File: config.mk
export PLATFORM = asap7
export DESIGN_NAME = seg_scan_ctrl
export DESIGN_NICKNAME = d
export VERILOG_FILES = /design/src/rtl/seg_pkg.sv /design/src/rtl/bcd_sev_seg_dec.sv /design/src/rtl/seg_scan_ctrl.sv
export SDC_FILE = /design/constraint.sdc
export NUM_CORES = 1
export LEC_CHECK = 0
export ABC_AREA = 1
export BUFFER_PORTS_ARGS = -buffer_cell BUFx2_ASAP7_75t_R
export CAP_MARGIN = 15
export CORE_ASPECT_RATIO = 1.4
export CORE_MARGIN = 1.5
export CORE_UTILIZATION = 52
export CORNER = TC
export DETAILED_ROUTE_END_ITERATION = 7
export HOLD_SLACK_MARGIN = 15.0
export PLACE_DENSITY = 0.72
export SETUP_SLACK_MARGIN = 5.0
export SLEW_MARGIN = 10
export SYNTH_ARGS = -nofsm -noshare
export SYNTH_HDL_FRONTEND = slang
export SYNTH_SLANG_ARGS = --single-unit
File: constraint.sdc
# times in ps, capacitances in fF
create_clock -name clk -period 420 [get_ports clk]
set_input_delay 105 -clock clk [delete_from_list [all_inputs] [get_ports clk]]
set_output_delay 105 -clock clk [all_outputs]
set_load 2 [all_outputs]
File: src/rtl/seg_pkg.sv
// -----------------------------------------------------------------------------
// seg_pkg
// Shared definitions for the multiplexed seven-segment scan controller:
//   - NUM_DGT        : number of display digits (fixed at 5)
//   - dgt_idx_t      : type of the digit index (0..NUM_DGT-1)
//   - SEG_0..SEG_9   : segment codes {dp,g,f,e,d,c,b,a}, active-high
//   - SEG_OFF        : all segments dark
//   - dgt_onehot()   : digit index -> one-hot digit enable
// -----------------------------------------------------------------------------
package seg_pkg;

    localparam int NUM_DGT = 5;

    typedef logic [2:0] dgt_idx_t;

    localparam logic [7:0] SEG_0   = 8'h3F;
    localparam logic [7:0] SEG_1   = 8'h06;
    localparam logic [7:0] SEG_2   = 8'h5B;
    localparam logic [7:0] SEG_3   = 8'h4F;
    localparam logic [7:0] SEG_4   = 8'h66;
    localparam logic [7:0] SEG_5   = 8'h6D;
    localparam logic [7:0] SEG_6   = 8'h7D;
    localparam logic [7:0] SEG_7   = 8'h07;
    localparam logic [7:0] SEG_8   = 8'h7F;
    localparam logic [7:0] SEG_9   = 8'h6F;
    localparam logic [7:0] SEG_OFF = 8'h00;

    // Bit i of the result enables digit i; bit 0 is the rightmost digit.
    function automatic logic [NUM_DGT-1:0] dgt_onehot(input dgt_idx_t idx);
        return NUM_DGT'(1) << idx;
    endfunction

endpackage

File: src/rtl/bcd_sev_seg_dec.sv
// -----------------------------------------------------------------------------
// bcd_sev_seg_dec
// Purely combinational BCD to seven-segment decoder.
// Ports:
//   bcd  in  [3:0]  digit value; 0..9 are decoded, 10..15 give all segments off
//   seg  out [7:0]  segments {dp,g,f,e,d,c,b,a}, active-high, dp always 0
// -----------------------------------------------------------------------------
module bcd_sev_seg_dec (
    input  logic [3:0] bcd,
    output logic [7:0] seg
);

    import seg_pkg::*;

    always_comb begin
        seg = SEG_OFF;
        case (bcd)
            4'd0:    seg = SEG_0;
            4'd1:    seg = SEG_1;
            4'd2:    seg = SEG_2;
            4'd3:    seg = SEG_3;
            4'd4:    seg = SEG_4;
            4'd5:    seg = SEG_5;
            4'd6:    seg = SEG_6;
            4'd7:    seg = SEG_7;
            4'd8:    seg = SEG_8;
            4'd9:    seg = SEG_9;
            default: seg = SEG_OFF;
        endcase
    end

endmodule

File: src/rtl/seg_scan_ctrl.sv
// -----------------------------------------------------------------------------
// seg_scan_ctrl
// Time-multiplexed scan controller for a 5-digit common-select seven-segment
// display. Software writes BCD digits into a shadow bank and requests a
// commit; the shadow bank is copied to the live bank only at a frame
// boundary so a frame is never shown half old / half new.
//
// Parameters:
//   SCAN_DIV   clock cycles per digit slot (4..2^20)
//   NUM_DGT    number of digits (fixed at 5)
//
// Ports:
//   clk         in         system clock, rising edge
//   rst_n       in         asynchronous active-low reset
//   wr_en       in         write wr_data into shadow digit wr_idx (when wr_rdy)
//   wr_idx      in  [2:0]  shadow digit index 0..4; 5..7 are dropped
//   wr_data     in  [3:0]  BCD value to write
//   wr_rdy      out        high while writes / commits are accepted
//   commit      in         request shadow -> live copy at next frame boundary
//   blank       in         forces all digits dark while high
//   dgt_slct    out [4:0]  one-hot digit enable, bit 0 = rightmost digit
//   data_out    out [7:0]  segments {dp,g,f,e,d,c,b,a}, active-high
//   frame_done  out        one-cycle pulse on the last cycle of digit 4's slot
//
// Build option:
//   SEG_LZB_EN  when defined, leading zeros (digits 1..4) are blanked.
// -----------------------------------------------------------------------------
module seg_scan_ctrl #(
    parameter int SCAN_DIV = 50000,
    parameter int NUM_DGT  = seg_pkg::NUM_DGT
) (
    input  logic               clk,
    input  logic               rst_n,
    input  logic               wr_en,
    input  logic [2:0]         wr_idx,
    input  logic [3:0]         wr_data,
    output logic               wr_rdy,
    input  logic               commit,
    input  logic               blank,
    output logic [NUM_DGT-1:0] dgt_slct,
    output logic [7:0]         data_out,
    output logic               frame_done
);

    import seg_pkg::*;

    localparam int       PW       = $clog2(SCAN_DIV);
    localparam dgt_idx_t LAST_DGT = dgt_idx_t'(NUM_DGT - 1);

    logic [PW-1:0]            presc;
    dgt_idx_t                 idx;
    logic                     tc;
    logic                     tc_last;
    logic                     frame_pre;

    logic [NUM_DGT-1:0][3:0]  shadow;
    logic [NUM_DGT-1:0][3:0]  live;
    logic                     commit_pend;

    logic [3:0]               cur_digit;
    logic [7:0]               seg_raw;
    logic                     lzb_mask;
    logic                     show;

    assign tc      = (presc == PW'(SCAN_DIV - 1));
    assign tc_last = tc && (idx == LAST_DGT);

    // frame_done is a flop; it is loaded one cycle early so that it is high
    // exactly during the terminal-count cycle of digit 4's slot.
    assign frame_pre = (presc == PW'(SCAN_DIV - 2)) && (idx == LAST_DGT);

    // Slot prescaler and digit index.
    always_ff @(posedge clk or negedge rst_n) begin
        if (!rst_n) begin
            presc <= '0;
            idx   <= '0;
        end else if (tc) begin
            presc <= '0;
            idx   <= (idx == LAST_DGT) ? dgt_idx_t'(0) : idx + dgt_idx_t'(1);
        end else begin
            presc <= presc + PW'(1);
        end
    end

    // Shadow bank and commit handshake. While a commit is pending the
    // interface is closed, so the copy at the frame boundary always sees a
    // stable shadow bank. A write in the same cycle as the commit request
    // lands in the shadow bank before the copy happens.
    always_ff @(posedge clk or negedge rst_n) begin
        if (!rst_n) begin
            shadow      <= '0;
            live        <= '0;
            commit_pend <= 1'b0;
        end else if (commit_pend) begin
            if (tc_last) begin
                live        <= shadow;
                commit_pend <= 1'b0;
            end
        end else begin
            if (wr_en && (wr_idx < 3'(NUM_DGT))) begin
                shadow[wr_idx] <= wr_data;
            end
            if (commit) begin
                commit_pend <= 1'b1;
            end
        end
    end

    assign wr_rdy = !commit_pend;

    assign cur_digit = live[idx];

    bcd_sev_seg_dec u_dec (
        .bcd (cur_digit),
        .seg (seg_raw)
    );

`ifdef SEG_LZB_EN
    // lead_zero[i] is set when live digits i..4 are all zero.
    logic [NUM_DGT-1:0] lead_zero;

    always_comb begin
        lead_zero = '1;
        for (int i = 0; i < NUM_DGT; i++) begin
            for (int j = i; j < NUM_DGT; j++) begin
                if (live[j] != 4'd0) begin
                    lead_zero[i] = 1'b0;
                end
            end
        end
    end

    // Digit 0 always shows, so a zero value still displays "0".
    assign lzb_mask = (idx != dgt_idx_t'(0)) && lead_zero[idx];
`else
    assign lzb_mask = 1'b0;
`endif

    // The first cycle of each slot is kept dark so the previous digit's
    // segments never flash on the newly selected digit.
    assign show = !blank && (presc != '0);

    // Select and segment outputs are registered together so they change on
    // the same edge.
    always_ff @(posedge clk or negedge rst_n) begin
        if (!rst_n) begin
            dgt_slct   <= '0;
            data_out   <= '0;
            frame_done <= 1'b0;
        end else begin
            dgt_slct   <= show ? dgt_onehot(idx) : '0;
            data_out   <= (show && !lzb_mask) ? seg_raw : SEG_OFF;
            frame_done <= frame_pre;
        end
    end

endmodule

Word-level counts from Yosys, hierarchy flattened --
Memories as Yosys holds them, arrays and structs flattened. Cells that the tools add are included.
Cells by class: add/subtract/negate cells 2, magnitude comparators 4, multiplexer cells 12, eq/ne operators 3, reductions and logical operators 10, shift operators 1, bitwise operators 1
Operators by type and width (count):
- == test 16 bit (second input constant) | 2
- bitwise mux 20 bit | 1
- adder 16 x 1 -> 16 bit (second input constant) | 1
- 2-to-1 mux 16 bit | 1
- nonzero test 16 bit | 1
- binary-select mux 4 bit (select 3 bit) | 1
- demux 4 bit (select 3 bit) | 1
- less-than comparator 3 x 4 -> 1 bit (second input constant) | 2
- 2-to-1 mux 4 bit | 2
- 2-to-1 mux 8 bit | 1
- logical AND 1 bit | 5
- 2-to-1 mux 5 bit | 1
- << shifter 1 x 3 -> 5 bit (first input constant) | 1
- AND reduction 2 bit | 2
- adder 3 x 1 -> 3 bit (second input constant) | 1
- == test 3 bit (second input constant) | 1
- greater-or-equal comparator 3 x 1 -> 1 bit (second input constant) | 1
- less-than comparator 3 bit (second input constant) | 1
- 2-to-1 mux 1 bit | 3
- 2-to-1 mux 3 bit | 1
- zero test 1 bit | 2
- NOT 1 bit | 1
Storage, ports and cells: bits of input ports 12, logic and storage cells 50, memories kept 1, memory bits (read-only) 112, flip-flop bits (word level) 74, output and inout port bits 15
Memory list:
- (name not given) | words 16, width 7, read ports 1, clocked after memory_dff 0, wr ports 0, RTL line bcd_sev_seg_dec.sv:17 | case (bcd)

Longest topological paths before layout --
Gate-level depths: netlist (run 1).
word-level depth 5, mapped depth 10, depth with buffers taken out 9

By module --
A second synthesis (run 1) with hierarchy kept.
Unflattened totals: cells, all modules 447, area total of the unflattened synthesis 63.175 µm²
Modules (own cells, without submodules):
- seg_scan_ctrl | seq. area each 28.052 µm², area each 60.857 µm², cells an instance 424, instances 1
- bcd_sev_seg_dec | seq. area each 0.000 µm², area each 2.318 µm², cells an instance 23, instances 1

Least setup slack after synthesis (run 1) --
No wires, ideal clock.
kind flip-flop to flip-flop, start point reg presc[5], end point reg live[11] (netlist name), required time 397.2 ps, clock period less this slack 278.4 ps, arrival time 255.6 ps, setup slack 141.6 ps, stages on the path, launching flop included 9, setup time 22.8 ps, path buffers 1, cell sequence DFFASRHQNx1 -> AND2x2 -> NAND3x1 -> INVx1 -> AND3x1 -> NAND3x1 -> BUFx2 -> NAND2x1 -> NAND2x1
Between the ends: cells in the longest elaborated chain, start to end 3
Ends and longest elaborated chain:
- start, declared | RTL line seg_scan_ctrl.sv:50 | logic [PW-1:0] presc;
- start signal, assigned | RTL line seg_scan_ctrl.sv:81 | presc <= presc + PW'(1);
- == test 16 bit | RTL line seg_scan_ctrl.sv:65 | assign tc = (presc == PW'(SCAN_DIV - 1));
- logical AND 1 bit | RTL line seg_scan_ctrl.sv:66 | assign tc_last = tc && (idx == LAST_DGT);
- AND reduction 2 bit (no line)
- end signal, assigned | RTL line seg_scan_ctrl.sv:96 | live <= shadow;
- end, declared | RTL line seg_scan_ctrl.sv:57 | logic [NUM_DGT-1:0][3:0] live;
No other way between the ends. A chain may end at the register's enable or synchronous reset.

Final worst setup path (run 1) --
start point reg idx[0], end point reg live[0] (netlist name)
Between the ends: cells in the longest elaborated chain, start to end 3
Ends and longest elaborated chain:
- start, declared | RTL line seg_scan_ctrl.sv:51 | dgt_idx_t idx;
- start signal, assigned | RTL line seg_scan_ctrl.sv:79 | idx <= (idx == LAST_DGT) ? dgt_idx_t'(0) : idx + dgt_idx_t'(1);
- == test 3 bit | RTL line seg_scan_ctrl.sv:66
- logical AND 1 bit | RTL line seg_scan_ctrl.sv:66
- AND reduction 2 bit (no line)
No other way between the ends.

==> results.sh, run 1 <==
export IMPL_via_per_inst=5.899
export IMPL_clk_pin_slew_ps=23
export IMPL_clock_sinks=73
export IMPL_post_route_period_util=0.7934
export IMPL_crit_path_start_kind="flop"
export IMPL_place_port_buffers=25
export IMPL_cts_repair_resized=0
export IMPL_max_freq_mhz=3001
export IMPL_synth_cells=427
export IMPL_ios=27
export IMPL_clockBufferDepth=2
export IMPL_postCtsHoldBufs=0
export IMPL_reg2regPathDepth=5
export IMPL_setup_viol=0
export IMPL_r2r_end="live[0]$_DFFE_PN0P_"
export IMPL_grt_max_degree=74
export IMPL_crit_type="reg2reg"
export IMPL_fill_cells=679
export IMPL_powerDensity_nw_per_um2=4863
export IMPL_hold_path_cell_count=0
export IMPL_fp_row_count=46
export IMPL_drc=0
export IMPL_setup_tns_ps=0
export IMPL_syn_avg_cell_area_um2=0.1374
export IMPL_skew_ps=4.488
export IMPL_max_stage_delay_ps=109
export IMPL_yosysTopAreaCell="DFFASRHQNx1"
export IMPL_fin_crit_ps=333.2
export IMPL_setup_ws_ps=86.79
export IMPL_peakVddDrop_uv=1652
export IMPL_htree_levels=3
export IMPL_cp_startpoint="idx[0]$_DFFE_PN0P_"
export IMPL_die_area_um2=186.5
export IMPL_wire_per_inst_um=1.503
export IMPL_ys_types=32
export IMPL_maxCapViolations=0
export IMPL_p_leak_uw=0.04987
export IMPL_crit_chain="AND3x1 > AND3x1 > INVx1 > OR3x1 > NAND2x1"
export IMPL_grt_pass1_wl_um=1623
export IMPL_reg2reg_slack_ps=87
export IMPL_slew_headroom=0.4687
export IMPL_cpMaxStageDelayCell="DFFASRHQNx1"
export IMPL_die_y_um=15.57
export IMPL_yosys_top_cells_area="DFFASRHQNx1 (47%), NAND2x1 (12%), NOR2x1 (7.3%)"
export IMPL_hold_path_startpoint="presc[0]$_DFF_PN0_"
export IMPL_first_global_vias=3561
export IMPL_pre_cts_ws_ps=86.61
export IMPL_yosysSeqAreaShare=0.4717
export IMPL_yosys_area_top_type_share=0.4717
export IMPL_yosys_warnings=1
export IMPL_core_um2=111.3
export IMPL_fin_util=0.6050
export IMPL_insertion_delay_ps=63
export IMPL_root_buffer="BUFx4"
export IMPL_finalWirelength_um=938
export IMPL_grt_setup_unrepaired="false"
export IMPL_first_iter_violations=87
export IMPL_hold_viol_final=0
export IMPL_holdWs_ps=56.04
export IMPL_grt_total_usage=0.06433
export IMPL_final_cell_mix="NAND2x1 (81), DFFASRHQNx1 (73), TIEHIx1 (73)"
export IMPL_slew_viol_final=0
export IMPL_die_w_um=11.98
export IMPL_ant_nets=0
export IMPL_cp_required_ps=465
export IMPL_n_antenna_cell=0
export IMPL_r2r_start="idx[0]$_DFFE_PN0P_"
export IMPL_min_to="presc[0]$_DFF_PN0_"
export IMPL_postCtsSetupRepairBufs=0
export IMPL_hold_class="reg2reg"
export IMPL_instances_no_fill=624
export IMPL_tightestPinTransition_ps=170.0
export IMPL_drive_above_1_share=0.1579
export IMPL_cpMostUsedCell="AND3x1"
export IMPL_mappedNetlistArea_um2=58.67
export IMPL_critPathMaxFanout=20
export IMPL_grt_ovfl_total=0
export IMPL_worstPathArrival_ps=379
export IMPL_cts_buffers=9
export IMPL_cts_tree="done"
export IMPL_hpwl_um=709.6
export IMPL_placedCellCount=608
export IMPL_fin_nets=539
export IMPL_first_pass_iters=3
export IMPL_ys_ff_latch=73
export IMPL_end_kind="flop"
export IMPL_initial_core_util=0.5270
export IMPL_vias=3681
export IMPL_area_delta_synth_final_pct=14.81
export IMPL_place_congestion=0.5477
export IMPL_outcome="finished, final reports clean"
export IMPL_final_common_cell="NAND2x1"
flip-flops by register name, summed over array words and instances (netlist names):
signal and flops:
live 20, dgt_slct 5, frame_done 1, shadow 20
data_out 7, idx 3, commit_pend 1, presc 16
synthesized netlist by cell type:
master       instances
DFFASRHQNx1         73
OA21x2              13
NOR2x1              49
BUFx12f              2
NAND2x1             81
OR5x1                2
TIEHIx1              1
INVx1               66
AND4x1               6
BUFx2                9
OA211x2              1
NAND2x2              1
INVx8                1
AOI21x1             24
NAND3x1              2
AND5x1               3
TIELOx1              1
AOI211x1             1
BUFx3                1
AND3x2               1
XNOR2x2              1
OAI22x1              1
XOR2x2               5
AO21x1              16
AND3x1              12
BUFx6f               3
NOR2x2               2
OAI21x1             17
NOR3x1               1
AND2x2               8
OR3x1               20
INVx2                3
per-stage QoR:
| step | power [uW] | area [um2] |
|---|---|---|
| detailed placement | 171.4 | 65.29 |
| finish | 327.6 | 67.36 |
| global placement | 171.1 | 65.29 |
| floorplan | 162.4 | 61.82 |
| CTS | 328.8 | 67.36 |
| global route | 337.0 | 67.36 |
per-layer routing:
layer,vias up,GRT usage,wire length (um)
M7,-,0,0
M6,0,0,0
M5,0,0.01782,14
M4,12,0.02277,63
M3,125,0.1349,495
M2,2082,0.1367,363
M1,1462,-,-
worst max-delay path by stage:
stage	end	cells past startpoint	slack, ps
floorplan	live[11]$_DFFE_PN0P_	8	142
global placement	idx[0]$_DFFE_PN0P_	7	98
detailed placement	live[0]$_DFFE_PN0P_	5	87
CTS	live[0]$_DFFE_PN0P_	5	88
global route	data_out[0]$_DFF_PN0_	7	72
finish	live[0]$_DFFE_PN0P_	5	87
cell type report:
cell class / instances / area, um2 / share of cell area
Sequential cell: 73 / 27.67 / 0.4108
Multi-Input combinational cell: 267 / 26.00 / 0.3859
Tie cell: 74 / 3.237 / 0.04805
Inverter: 70 / 3.208 / 0.04762
Tap cell: 92 / 2.683 / 0.03983
Timing Repair Buffer: 32 / 2.493 / 0.03701
Clock buffer: 14 / 1.910 / 0.02835
Clock inverter: 2 / 0.1604 / 0.002381
kinds of logic after synthesis:
family	Yosys count	share of synthesized area
DFF	73	0.4717
buffers and inverters	85	0.08375
other	2	0.001491
and+or+nand+nor	188	0.2913
xor gates and xnor gates	6	0.01640
AOI/OAI and AO/OA	73	0.1354
worst max-delay path, delay by kind of cell, from the launching register on:
kind | cells | cell delay (ps)
buffers and inverters | 1 | 53
DFF | 1 | 109
and+or+nand+nor | 4 | 146
report_power, final:
group / switching [uW] / internal [uW] / leakage [uW]
registers: 2.72 / 143 / 0.0121
logic: 14.7 / 7.09 / 0.0351
clock network: 72.4 / 88.0 / 0.00272
Note: power is estimated with default switching activity, not from simulation.
==> run 2, diff against run 1 <==
==> constraint.sdc (replaced) <==
# times in ps, capacitances in fF
create_clock -name clk -period 310 [get_ports clk]
set_input_delay 77.5 -clock clk [delete_from_list [all_inputs] [get_ports clk]]
set_output_delay 77.5 -clock clk [all_outputs]
set_load 2 [all_outputs]
==> results.sh, run 2 (synthesized netlist as in run 1, its figures left out) <==
export IMPL_end_kind="flop"
export IMPL_worstPathArrival_ps=332
export IMPL_wl_m4_um=55
export IMPL_p_clk_frac=0.469
export IMPL_p_leak_uw=0.05215
export IMPL_p_seq_frac=0.461
export IMPL_fill_cells=618
export IMPL_die_y_um=15.57
export IMPL_pre_cts_ws_ps=18.80
export IMPL_hold_viol_final=0
export IMPL_max_freq_mhz=3481
export IMPL_first_iter_violations=42
export IMPL_hold_class="in2async"
export IMPL_maxCapViolations=0
export IMPL_grt_ovfl_total=0
export IMPL_outcome="finished, final reports clean"
export IMPL_drc=0
export IMPL_setup_ws_ps=22.70
export IMPL_drive_above_1_share=0.1753
export IMPL_clockBufferDepth=2
export IMPL_dr_wl_m3_um=500
export IMPL_critPathMaxFanout=22
export IMPL_core_um2=111.3
export IMPL_die_w_um=11.98
export IMPL_ios=27
export IMPL_grt_pass1_wl_um=1635
export IMPL_swShare=0.2851
export IMPL_p_int_uw=305.0
export IMPL_p_sw_uw=121.7
export IMPL_vias=3653
export IMPL_die_area_um2=186.5
export IMPL_comb_power_share=0.070
export IMPL_peakVddDrop_uv=2062
export IMPL_slew_headroom=0.6745
export IMPL_powerDensity_nw_per_um2=6248
export IMPL_tightestPinTransition_ps=104.1
export IMPL_cts_buffers=9
export IMPL_n_antenna_cell=0
export IMPL_cp_required_ps=355
export IMPL_initial_core_util=0.5270
export IMPL_first_global_vias=3550
export IMPL_insertion_delay_ps=63
export IMPL_crit_type="reg2reg"
export IMPL_grt_setup_unrepaired="false"
export IMPL_htree_levels=3
export IMPL_cp_startpoint="presc[12]$_DFF_PN0_"
export IMPL_via_per_inst=5.762
export IMPL_hpwl_um=715.4
export IMPL_first_pass_iters=4
export IMPL_clk_pin_slew_ps=23
export IMPL_place_congestion=0.5206
export IMPL_post_route_period_util=0.9268
export IMPL_wire_per_inst_um=1.481
export IMPL_skew_ps=4.135
export IMPL_ant_nets=0
export IMPL_fp_row_count=46
export IMPL_fin_nets=549
export IMPL_grt_total_usage=0.06543
export IMPL_root_buffer="BUFx4"
export IMPL_grt_max_degree=74
export IMPL_r2r_start="presc[12]$_DFF_PN0_"
export IMPL_setup_tns_ps=0
export IMPL_fin_util=0.6134
export IMPL_largestRegisters="live x20, shadow x20, presc x16"
export IMPL_finalWirelength_um=939
export IMPL_fin_crit_ps=287.3
export IMPL_place_port_buffers=25
export IMPL_final_cell_mix="NAND2x1 (81), DFFASRHQNx1 (73), TIEHIx1 (73)"
export IMPL_drt_m2_wl_um=364
export IMPL_final_common_cell="NAND2x1"
export IMPL_area_delta_synth_final_pct=16.40
export IMPL_cts_tree="done"
export IMPL_setup_viol=0
export IMPL_slew_viol_final=0
export IMPL_clock_sinks=73
export IMPL_crit_path_start_kind="flop"
export IMPL_finalPower_uw=426.7
[run 2: cell types whose count changed in the layout (fill, tap and decap cells not counted), sizes merged]
cell  before  now
BUF       46   55
INV       72   73
[run 2: power groups by stage]
stage	logic [uW]	clock network, uW	registers, uW
2_1_floorplan	17.8	0	202
6_report	29.8	200	197
4_1_cts	29.9	203	197
3_3_place_gp	29.4	0	203
5_1_grt	32.4	211	197
3_5_place_dp	29.8	0	203
[run 2: metal layers]
layer,share of wire,vias up,track usage
M4,0.059,16,0.01818
M1,-,1482,-
M2,0.39,2023,0.1377
M6,0,0,0
M7,0,-,0
M5,0.020,0,0.02125
M3,0.53,132,0.1399
[run 2: layout make-up]
type | count | area, um2 | area share
tie cells | 74 | 3.237 | 0.04740
multi-input cells | 267 | 26.05 | 0.3815
well taps | 92 | 2.683 | 0.03928
clock inverters | 3 | 0.2479 | 0.003629
inverters | 70 | 3.208 | 0.04697
clock buffers | 13 | 1.648 | 0.02412
flip-flops and latches | 73 | 27.67 | 0.4052
repair buffers | 42 | 3.543 | 0.05188
[run 2: through the flow]
stage	hold WS [ps]	instances	cell area, um2
floorplan	50.27	499	61.82
global placement	52.40	618	66.34
detailed placement	52.67	618	66.34
CTS	33.42	634	68.23
global route	31.56	634	68.29
finish	31.16	634	68.29
[run 2: what timing repair did]
item                                    CTS  global route
endpoints found under the setup margin    0             2
hold buffers                              0             0
setup buffers                             0             0
gates resized for setup                   0             1
[run 2: worst max-delay path, cell delays in order, from the launching register on]
cell and delay [ps]:
DFFASRHQNx1 70, AND4x1 41, AND3x1 42, NAND2x1 19, BUFx3 36, OR3x1 40, NAND2x1 12
[run 2: worst paths after layout]
| kind | endpoint | slack, ps | depth (start not counted) |
|---|---|---|---|
| min in group clk | commit_pend$_DFF_PN0_ | 35 | 2 |
| setup reg to reg | live[0]$_DFFE_PN0P_ | 23 | 6 |
| hold / removal | presc[0]$_DFF_PN0_ | 31 | 2 |
| setup / recovery | live[0]$_DFFE_PN0P_ | 23 | 6 |
| hold reg to reg | presc[0]$_DFF_PN0_ | 54 | 0 |
| max in group asynchronous | live[4]$_DFFE_PN0P_ | 238 | 2 |
==> run 3, diff against run 2 <==
--- a/config.mk
+++ b/config.mk
@@ -12,6 +12,7 @@
 export CORE_MARGIN = 1.5
 export CORE_UTILIZATION = 52
 export CORNER = TC
+export CTS_BUF_LIST = BUFx8_ASAP7_75t_R
 export DETAILED_ROUTE_END_ITERATION = 7
 export HOLD_SLACK_MARGIN = 15.0
 export PLACE_DENSITY = 0.72
==> results.sh, run 3 (synthesized netlist as in run 1, its figures left out) <==
export IMPL_outcome="finished, final reports clean"
export IMPL_worst_path_buf_inv=1
export IMPL_busiest_layer="M3"
export IMPL_cts_buffers=9
export IMPL_grt_max_degree=74
export IMPL_finalWirelength_um=934
export IMPL_max_freq_mhz=3501
export IMPL_ios=27
export IMPL_multi_input_area_um2=26.05
export IMPL_place_port_buffers=25
export IMPL_fp_row_count=46
export IMPL_clockBufferDepth=2
export IMPL_largestRegisters="live x20, shadow x20, presc x16"
export IMPL_grt_setup_unrepaired="false"
export IMPL_worstPathArrival_ps=318
export IMPL_powerDensity_nw_per_um2=6766
export IMPL_maxCapViolations=0
export IMPL_finalPower_uw=465.5
export IMPL_regArea_um2=27.67
export IMPL_skew_ps=3.591
export IMPL_placed_area_um2=66.34
export IMPL_tightestPinTransition_ps=103.3
export IMPL_fin_util=0.6180
export IMPL_post_route_period_util=0.9214
export IMPL_via_per_inst=5.733
export IMPL_end_kind="flop"
export IMPL_peakVddDrop_uv=2577
export IMPL_critPathMaxFanout=5
export IMPL_slew_viol_final=0
export IMPL_first_iter_violations=73
export IMPL_setup_viol=0
export IMPL_hold_viol_final=0
export IMPL_grt_total_usage=0.06480
export IMPL_cts_tree="done"
export IMPL_fin_nets=549
export IMPL_fin_crit_ps=285.6
export IMPL_first_pass_iters=4
export IMPL_crit_family="simple AND/OR/NAND/NOR gates"
export IMPL_slew_headroom=0.6773
export IMPL_htree_levels=3
export IMPL_fill_cells=622
export IMPL_place_congestion=0.5206
export IMPL_cp_required_ps=342
export IMPL_grt_pass1_wl_um=1625
export IMPL_insertion_delay_ps=54
export IMPL_area_delta_synth_final_pct=17.27
export IMPL_ant_nets=0
export IMPL_cpMaxStageDelayCell="DFFASRHQNx1"
export IMPL_stdcell_area_um2=68.80
export IMPL_crit_chain="NOR2x1 > NAND2x1 > NOR2x2 > NAND2x1 > NOR2x2 > INVx2 > NOR2x1 > AOI211x1"
export IMPL_hpwl_um=715.4
export IMPL_hold_class="in2async"
export IMPL_final_common_cell="NAND2x1"
export IMPL_p_leak_uw=0.05296
export IMPL_use_m2=0.1379
export IMPL_max_stage_delay_ps=69
export IMPL_initial_core_util=0.5270
export IMPL_vias=3635
export IMPL_gr_usage_m3=0.1380
export IMPL_crit_path_start_kind="flop"
export IMPL_setup_tns_ps=0
export IMPL_drive_above_1_share=0.1753
export IMPL_grt_ovfl_total=0
export IMPL_drc=0
export IMPL_postCtsHoldBufs=0
export IMPL_first_global_vias=3529
export IMPL_clk_pin_slew_ps=15
export IMPL_postCtsSetupRepairBufs=0
export IMPL_clock_sinks=73
export IMPL_m4_usage=0.02131
export IMPL_die_y_um=15.57
export IMPL_reg2reg_slack_ps=24
export IMPL_wire_per_inst_um=1.473
export IMPL_core_um2=111.3
export IMPL_n_antenna_cell=0
export IMPL_die_area_um2=186.5
export IMPL_root_buffer="BUFx8"
export IMPL_final_cell_mix="NAND2x1 (81), DFFASRHQNx1 (73), TIEHIx1 (73)"
export IMPL_crit_type="reg2reg"
export IMPL_die_w_um=11.98
==> run 3: layout make-up <==
type / count / area share
Timing Repair Buffer: 42 / 0.05149
Tap cell: 92 / 0.03899
Clock inverter: 4 / 0.004450
Tie cell: 74 / 0.04704
Multi-Input combinational cell: 267 / 0.3787
Clock buffer: 12 / 0.03051
Inverter: 70 / 0.04662
Sequential cell: 73 / 0.4022
==> run 3: per-layer routing <==
layer / part of all wire / routed length [um]
M7: 0 / 0
M4: 0.065 / 61
M6: 0 / 0
M2: 0.38 / 358
M3: 0.53 / 497
M5: 0.017 / 16
==> run 3: where the power goes <==
group          total, uW  switching [uW]  leakage [uW]  internal (uW)
Sequential           198            3.67        0.0121            194
Combinational       29.8            19.9        0.0377           9.87
Clock                238             102       0.00320            136
==> run 3: final timing paths <==
| path | startpoint | to | depth (start not counted) |
|---|---|---|---|
| max | presc[0]$_DFF_PN0_ | presc[15]$_DFF_PN0_ | 8 |
| min | rst_n | presc[0]$_DFF_PN0_ | 2 |
| max reg2reg | presc[0]$_DFF_PN0_ | presc[15]$_DFF_PN0_ | 8 |
| min reg2reg | presc[0]$_DFF_PN0_ | presc[0]$_DFF_PN0_ | 0 |
| max in group asynchronous | rst_n | live[4]$_DFFE_PN0P_ | 2 |
| min in group clk | commit | commit_pend$_DFF_PN0_ | 2 |
==> run 3: repair_timing <==
item,in CTS,in global routing
endpoints found under the setup margin,0,1
hold endpoints to repair,0,0
resized for setup,0,1
==> run 3: through the flow <==
stage	setup WS, ps	hold WS, ps	cells
after floorplan	31.61	50.27	499
after global placement	20.27	52.40	618
after detailed placement	18.80	52.67	618
after CTS	17.27	45.71	634
after global routing	10.83	45.72	634
final	24.38	43.08	634
